**src/rtl/a51_pkg.sv**
```systemverilog
// ---------------------------------------------------------------------------
// a51_pkg
// Definitions shared by the A5/1 datapath stages.
//   state_e  : LCD streamer sequencer states (IDLE, CLEAR, SEND, DONE)
//   ASCII_0  : ASCII code of the character '0'
//   ASCII_A  : ASCII code of the character 'A' (hex digits use uppercase)
// ---------------------------------------------------------------------------
package a51_pkg;

    typedef enum logic [1:0] {
        IDLE  = 2'd0,
        CLEAR = 2'd1,
        SEND  = 2'd2,
        DONE  = 2'd3
    } state_e;

    localparam logic [7:0] ASCII_0 = 8'h30;
    localparam logic [7:0] ASCII_A = 8'h41;

endpackage

```
**src/rtl/nibble_to_ascii.sv**
```systemverilog
// ---------------------------------------------------------------------------
// nibble_to_ascii
// Converts one hex digit to its uppercase ASCII character. Purely
// combinational. The key/data entry echo path uses the same converter.
//   nib_i   [3:0] : hex digit 0..F
//   ascii_o [7:0] : '0'..'9' (8'h30-8'h39) or 'A'..'F' (8'h41-8'h46)
// ---------------------------------------------------------------------------
module nibble_to_ascii
    import a51_pkg::*;
(
    input  logic [3:0] nib_i,
    output logic [7:0] ascii_o
);

    always_comb begin
        ascii_o = ASCII_0 + {4'h0, nib_i};
        if (nib_i > 4'd9) begin
            ascii_o = ASCII_A + ({4'h0, nib_i} - 8'd10);
        end
    end

endmodule

```
**src/rtl/ciphertext_lcd_streamer.sv**
```systemverilog
// ---------------------------------------------------------------------------
// ciphertext_lcd_streamer
// Captures the XORed ciphertext/plaintext word and streams it to the
// character LCD as DATA_WIDTH/4 ASCII hex characters, most-significant
// nibble first, over a valid/ready handshake. Each message is preceded by a
// one-cycle LCD clear pulse, and completion is flagged with done_o.
//
// Ports
//   clk_i         : system clock, rising edge
//   reset_i       : synchronous active-low reset
//   start_i       : pulse, capture data_in_i and begin a message (IDLE/DONE)
//   data_in_i     : word to display, sampled only on an accepted start
//   lcd_ready_i   : LCD accepts a character this cycle
//   lcd_data_o    : ASCII character, 8'h00 whenever lcd_enable_o is low
//   lcd_enable_o  : lcd_data_o valid; transfer on lcd_enable_o & lcd_ready_i
//   lcd_reset_o   : one-cycle LCD clear pulse
//   busy_o        : message in progress (CLEAR or SEND)
//   done_o        : all characters transferred; held until restart/reset
//   char_index_o  : index of the character currently offered
// ---------------------------------------------------------------------------
module ciphertext_lcd_streamer
    import a51_pkg::*;
#(
    parameter  int DATA_WIDTH = 128,
    localparam int NIBBLES    = DATA_WIDTH / 4,
    localparam int IDX_W      = $clog2(NIBBLES)
) (
    input  logic                  clk_i,
    input  logic                  reset_i,
    input  logic                  start_i,
    input  logic [DATA_WIDTH-1:0] data_in_i,
    input  logic                  lcd_ready_i,
    output logic [7:0]            lcd_data_o,
    output logic                  lcd_enable_o,
    output logic                  lcd_reset_o,
    output logic                  busy_o,
    output logic                  done_o,
    output logic [IDX_W-1:0]      char_index_o
);

    localparam logic [IDX_W-1:0] LAST_IDX = IDX_W'(NIBBLES - 1);

    state_e                state_q;
    logic [DATA_WIDTH-1:0] shift_q;
    logic [IDX_W-1:0]      idx_q;
    logic                  lcd_enable_q;
    logic                  lcd_reset_q;
    logic                  busy_q;
    logic                  done_q;
    logic [7:0]            ascii;

    // Single sequencer; every output flag is a register so lcd_ready_i only
    // reaches the outputs through the state/index/shift registers.
    always_ff @(posedge clk_i) begin
        if (!reset_i) begin
            state_q      <= IDLE;
            shift_q      <= '0;
            idx_q        <= '0;
            lcd_enable_q <= 1'b0;
            lcd_reset_q  <= 1'b0;
            busy_q       <= 1'b0;
            done_q       <= 1'b0;
        end else begin
            case (state_q)
                // DONE accepts a start exactly like IDLE; done drops on capture.
                IDLE, DONE: begin
                    if (start_i) begin
                        shift_q     <= data_in_i;
                        idx_q       <= '0;
                        done_q      <= 1'b0;
                        busy_q      <= 1'b1;
                        lcd_reset_q <= 1'b1;
                        state_q     <= CLEAR;
                    end
                end
                CLEAR: begin
                    lcd_reset_q  <= 1'b0;
                    lcd_enable_q <= 1'b1;
                    state_q      <= SEND;
                end
                SEND: begin
                    if (lcd_ready_i) begin
                        shift_q <= {shift_q[DATA_WIDTH-5:0], 4'h0};
                        if (idx_q == LAST_IDX) begin
                            // Index parks on the last character through DONE.
                            lcd_enable_q <= 1'b0;
                            busy_q       <= 1'b0;
                            done_q       <= 1'b1;
                            state_q      <= DONE;
                        end else begin
                            idx_q <= idx_q + 1'b1;
                        end
                    end
                end
                default: state_q <= IDLE;
            endcase
        end
    end

    nibble_to_ascii u_n2a (
        .nib_i   (shift_q[DATA_WIDTH-1 -: 4]),
        .ascii_o (ascii)
    );

    assign lcd_data_o   = lcd_enable_q ? ascii : 8'h00;
    assign lcd_enable_o = lcd_enable_q;
    assign lcd_reset_o  = lcd_reset_q;
    assign busy_o       = busy_q;
    assign done_o       = done_q;
    assign char_index_o = idx_q;

endmodule

```
**config.mk**
```make
export PLATFORM = ihp-sg13g2
export DESIGN_NAME = ciphertext_lcd_streamer
export DESIGN_NICKNAME = d
export VERILOG_FILES = /design/src/rtl/a51_pkg.sv /design/src/rtl/nibble_to_ascii.sv /design/src/rtl/ciphertext_lcd_streamer.sv
export SDC_FILE = /design/constraint.sdc
export NUM_CORES = 1
export LEC_CHECK = 0
export BUFFER_PORTS_ARGS = -buffer_cell sg13g2_buf_2
export CAP_MARGIN = 0
export CORE_AREA = 25 25 196 199
export CTS_CLUSTER_DIAMETER = 150
export DETAILED_ROUTE_END_ITERATION = 8
export DIE_AREA = 0 0 221 224
export GPL_TIMING_DRIVEN = 0
export PLACE_DENSITY = 0.72
export RECOVER_POWER = 50
export SLEW_MARGIN = 20
export SYNTH_ARGS = -nofsm -noshare
export SYNTH_HDL_FRONTEND = slang
export SYNTH_HIERARCHICAL = 1
export SYNTH_SLANG_ARGS = --single-unit
```
**constraint.sdc**
```tcl
create_clock -name clk_i -period 1 [get_ports clk_i]
set_input_delay 0.1 -clock clk_i [delete_from_list [all_inputs] [get_ports clk_i]]
set_output_delay 0.1 -clock clk_i [all_outputs]
set_load 0.05 [all_outputs]
```
-- Word level (Yosys, flattened, before mapping)
Index checks and enable logic that the tools add are counted.
- logic and storage cells: 54
- bits in registers: 139
- bits of input ports: 132
- output and inout port bits: 17
- eq/ne operators: 8
- add/subtract/negate cells: 4
- order comparisons: 1
- muxes and demuxes: 23
- reduce and logical (&&, ||, !) cells: 11
- operators with widths (operator ; count):
    $mux W128 ; 2
    $pmux W128 S2 ; 1
    $mux W8 ; 2
    $mux W5 ; 3
    $pmux W5 S2 ; 1
    $reduce_and A3 Y1 ; 3
    $add A7 B8 Y8 const A ; 1
    $ne A2 B2 Y1 const B ; 4
    $pmux W1 S2 ; 4
    $reduce_and A4 Y1 ; 2
    $add A6 B4 Y7 const A ; 1
    $mux W1 ; 6
    $mux W2 ; 3
    $pmux W2 S3 ; 1
    $reduce_bool A2 Y1 ; 3
    $add A5 B1 Y5 const B ; 1
    $eq A5 B5 Y1 const B ; 1
    $sub A4 B4 Y5 const B ; 1
    $eq A2 B2 Y1 const B ; 2
    $gt A4 B4 Y1 const B ; 1
    $eq A2 B1 Y1 const B ; 1
    $logic_not A2 Y1 ; 1
    $reduce_and A2 Y1 ; 1
    $reduce_or A2 Y1 ; 1

-- Logic depth before layout (Yosys ltp)
- word-level depth: 4
- gate-level depth with buffers: 8
- mapped depth without buffers: 4

-- Hierarchy
Netlist, hierarchy kept.
- modules (own cells, without submodules) (module ; area an instance (um2) ; seq. area each (um2) ; cells each ; times used):
    ciphertext_lcd_streamer ; 14266.6 ; 6809.4 ; 776 ; 1
    nibble_to_ascii ; 127.0 ; 0.0 ; 14 ; 1

-- Worst setup path before layout
OpenSTA, ideal clock, no wires.
- kind: reg2reg
- from: register idx_q[1] (netlist: char_index_o[1])
- to: register state_q[0]
- stages on the path, launching flop included: 7
- period minus slack after synthesis: 1.099 ns
- arrival: 0.972 ns
- data required time: 0.873 ns
- path slack: -0.099 ns
- setup time: 0.127 ns
- buffers on the path: 2
- cell sequence: dfrbpq_1 buf_2 and4_1 buf_1 and3_1 o21ai_1 a21oi_1
- word-level cells in the longest chain between the ends: 3
- ends and longest elaborated chain (what ; RTL line ; source):
    start, declared ; ciphertext_lcd_streamer.sv:45 ; logic [IDX_W-1:0] idx_q;
    start signal, assigned ; ciphertext_lcd_streamer.sv:91 ; idx_q <= idx_q + 1'b1;
    $eq A5 B5 Y1 ; ciphertext_lcd_streamer.sv:84 ; if (idx_q == LAST_IDX) begin
    $ne A2 B2 Y1 (no line) ; -- ;
    $reduce_and A3 Y1 (no line) ; -- ;
    end signal, assigned ; ciphertext_lcd_streamer.sv:79 ; state_q <= SEND;
    end signal, assigned ; ciphertext_lcd_streamer.sv:89 ; state_q <= DONE;
    end signal, assigned ; ciphertext_lcd_streamer.sv:95 ; default: state_q <= IDLE;
    end, declared ; ciphertext_lcd_streamer.sv:43 ; state_e state_q;
No other way between the ends.
A chain may end at the register's enable or synchronous reset.

-- Worst setup path after layout
- from: register shift_q[125]
- to: output lcd_data_o[0]
- word-level cells in the longest chain between the ends: 3
- ends and longest elaborated chain (what ; RTL line ; source):
    start, declared ; ciphertext_lcd_streamer.sv:44 ; logic [DATA_WIDTH-1:0] shift_q;
    start signal, assigned ; ciphertext_lcd_streamer.sv:68 ; shift_q <= data_in_i;
    start signal, assigned ; ciphertext_lcd_streamer.sv:83 ; shift_q <= {shift_q[DATA_WIDTH-5:0], 4'h0};
    $gt A4 B4 Y1 ; nibble_to_ascii.sv:17 ; if (nib_i > 4'd9) begin
    $mux W8 ; nibble_to_ascii.sv:17 ;
    net ascii[0] ; ciphertext_lcd_streamer.sv:50 ; logic [7:0] ascii;
    $mux W8 ; ciphertext_lcd_streamer.sv:105 ; assign lcd_data_o = lcd_enable_q ? ascii : 8'h00;
    end, declared ; ciphertext_lcd_streamer.sv:33 ; output logic [7:0] lcd_data_o,
The timed path passes the listed nets, and every way through them passes these cells.

==> reports/qor.yml <==
clock_network:
  cts_buffers: 49
  clk_latency_ns: 0.37
  h-tree-depth: 5
  cts_buffer_depth: 3
  clkSinkCount: 139
  cts-root-buf: "buf_8"
  clkTransAtPathRegs_ns: 0.03
  cts_tree: "done"
power_and_ir_drop:
  intPower_mw: 15.3
  p_comb_share_pct: 19.6
  powerDensity_nw_per_um2: 858
  irDropWorstVdd_v: 0.0114
  power.share.clock_pct: 35.9
  p_leak_nw: 667
  p_total_mw: 19.2
  switching_share_pct: 20.3
  power.switching_mw: 3.89
  seqPwrFrac_pct: 44.5
die:
  ioPinCount: 149
  num_rows: 45
  die_w_microns: 221
  coreArea_sq_um: 29000
  die_h_microns: 224
  nWellTaps: 0
  die_area_sq_um: 49500
  start_util_pct: 49.7
synth:
  synth_xor_area_share_pct: 0.101
  synth_comb_area_leader: "simple AND/OR/NAND/NOR gates"
  synth.distinct_cells: 31
  synth_seq_cells: 139
  synthMuxAreaShare_pct: 16.0
  ys_warn_count: 4
  seq_area_frac_synth_pct: 47.3
  yosys.area_share.simple_pct: 26.6
  synth_compound_area_share_pct: 1.92
  synth_cells: 790
  synth_area_sq_um: 14400
  syn_avg_cell_area_sq_um: 18.2
timing:
  period_share_pct: 125
  worst_slack_ns: -0.246
  hold_slack_ns: 0.0196
  setup_tns_ns: -26.31
  max_freq_mhz: 802
  period_minus_slack_ns: 1.25
  rsz0062_at_grt: "yes"
  max-slew-margin-rel_pct: 89.0
  finalClockSkew_ns: 0.0109
  finalHoldViolCount: 0
  setup_viol: 142
  drv_fanout: 1
  tightest_slew_ns: 0.276
  drv_slew: 0
placement:
  gp_routability_congestion: 0.534
  place.detailed.hpwl_mm: 23.9
  io_buffer_count: 145
setup_path:
  cp_max_fo: 3
  critPathLaunchType: "register"
  timing.rr.start: "state_q[0]"
  slowest_stage: "dfrbpq_2"
  path_delay_family: "buffers and inverters"
  worstPathArrival_ns: 1.15
  critical_path_class: "register to output port"
  crit_buf_inv: 2
  worstPathRequired_ns: 0.90
  cp-end-kind: "output port"
  cp-startpoint: "shift_q[125]"
  path_cells: "o21ai_1 -> buf_2 -> xnor2_1 -> and2_1 -> buf_8"
  critPathMaxStageDelay_ns: 0.20
cells_and_area:
  area_growth_pct: 55.3
  num_antenna_cells: 0
  nFillCells: 1077
  fin_nets: 1371
  drive_gt1_share_pct: 46.8
route:
  routedWlPerCell_microns: 28.3
  first_pass_iters: 4
  drt_iter0_drc: 416
  routed_via_density: 5.39
  drcViolationCount: 0
  vias: 6729
  wl_mm: 35.3
  postRouteAntennaNets: 0
global_route:
  track_usage_pct: 8.89
  antenna_found_initial: 0
  grt_overflow: 0
  grt_pass1_wl_mm: 50.5
  grt_max_degree: 17
  grt_pass1_vias: 7131
worst_hold_path:
  hold_class: "input port to register"
  holdCritStartpoint: "data_in_i[11]"
outcome:
  outcome: "finished, violations left"
  violations: "max-fanout violations, negative setup slack"
flow_run:
  cap_viol_max_count: 0
-- cell usage in the layout, fill, tap and decap left out, types with 2 or more instances in the layout --
cell type and count:
a21o_1 2, a21oi_1 6, a21oi_2 6, a221oi_1 2
a22oi_1 2, and2_1 8, and3_1 2, and4_1 2
buf_1 48, buf_16 64, buf_2 146, buf_4 12
buf_8 87, dfrbpq_1 129, dfrbpq_2 10, dlygate4sd3_1 23
inv_1 18, inv_4 2, mux2_1 126, nand2_1 8
nand2_2 4, nand3_1 6, nand3b_1 2, nor2_1 95
nor2_2 149, nor2b_1 5, nor2b_2 3, nor3_1 26
nor3_2 96, o21ai_1 10, tiehi 139
-- power groups by stage --
stage	Combinational, mW	Clock [mW]	Sequential (mW)
after floorplan	1.90	0	8.49
after global placement	2.38	0	8.53
after detailed placement	2.55	0	8.55
after CTS	3.42	6.89	8.50
after global routing	3.99	7.22	8.57
final	3.76	6.88	8.53
-- worst paths after layout --
kind	endpoint	cells past startpoint	slack (ns)
worst min register to register	shift_q[0]	2	0.29
worst max-delay path	lcd_data_o[0]	5	-0.25
worst min-delay path	shift_q[11]	4	0.02
worst max register to register	shift_q[85]	9	-0.24
-- kinds of logic after synthesis --
group                  after synthesis
multiplexers                       127
AND/OR/NAND/NOR                    412
AO/OA/AOI/OAI                       28
XOR/XNOR                             1
other                                2
buffers and inverters               81
flip-flops                         139
-- state kept, by name, indices dropped and copies added (netlist names) --
signal        flops
busy_o            1
char_index_o      5
done_o            1
lcd_enable_o      1
lcd_reset_o       1
shift_q         128
state_q           2
-- worst reg2reg max path, delay by kind of cell, from the launching register on --
kind,cells,stage delay (ns)
buf+inv,5,0.44
flops,1,0.21
mux,1,0.18
simple gates,2,0.14
compound gates,1,0.12
-- final cells by class --
cell class	instances	area [sq um]	area share [%]
clock buffers	49	1500	6.73
repair buffers	265	4080	18.3
clock inverters	11	59.9	0.268
tie cells	140	1020	4.55
flip-flops and latches	139	6830	30.5
plain buffers	66	1590	7.12
inverters	10	67.1	0.300
multi-input cells	568	7210	32.2
-- layer usage --
layer / up-vias / GRT usage, % / routed length [microns]
Metal3: 136 / 13.4 / 13900
Metal2: 3061 / 23.0 / 20200
Metal4: 0 / 0.0961 / 1130
Metal1: 3532 / - / -
Metal5: - / 0 / 0
-- cells in the mapped netlist (all sizes together) --
library cell  number  share of area, %
nor3             122                11
nand3b             2              0.18
nand2b             2              0.13
or2                1             0.063
and4               3              0.30
o21ai             10              0.63
tiehi              1             0.050
nand2             12              0.61
a22oi              2              0.15
nor2             244                12
nand3              6              0.38
buf               71               7.6
and3               2              0.18
a21o               2              0.18
inv               10              0.39
and2               9              0.57
dfrbpq           139                47
a21oi             12              0.76
nand4              1             0.076
tielo              1             0.050
nor2b              8              0.50
a221oi             2              0.20
mux2             127                16
xnor2              1              0.10
-- through the flow --
stage,std cells,instance area [sq um],utilization (%),setup slack [ns]
after floorplan,928,16000,-,-0.0135
after CTS,1235,21600,74.6,-0.258
after detailed placement,1130,17700,61.0,-0.902
after global placement,1073,17300,59.6,-0.123
after global routing,1248,22400,77.1,-0.362
final,1248,22400,77.1,-0.246
-- repair_timing --
| action | 4_1_cts | 5_1_grt |
|---|---|---|
| gates resized for setup | 256 | 87 |
| endpoints found under the hold margin | 25 | 0 |
| pin swaps | 48 | 37 |
| setup buffers | 25 | 17 |
| endpoints found under the setup margin | 144 | 144 |
| hold buffers | 23 | 0 |
Note: power is estimated with default switching activity, not from simulation.
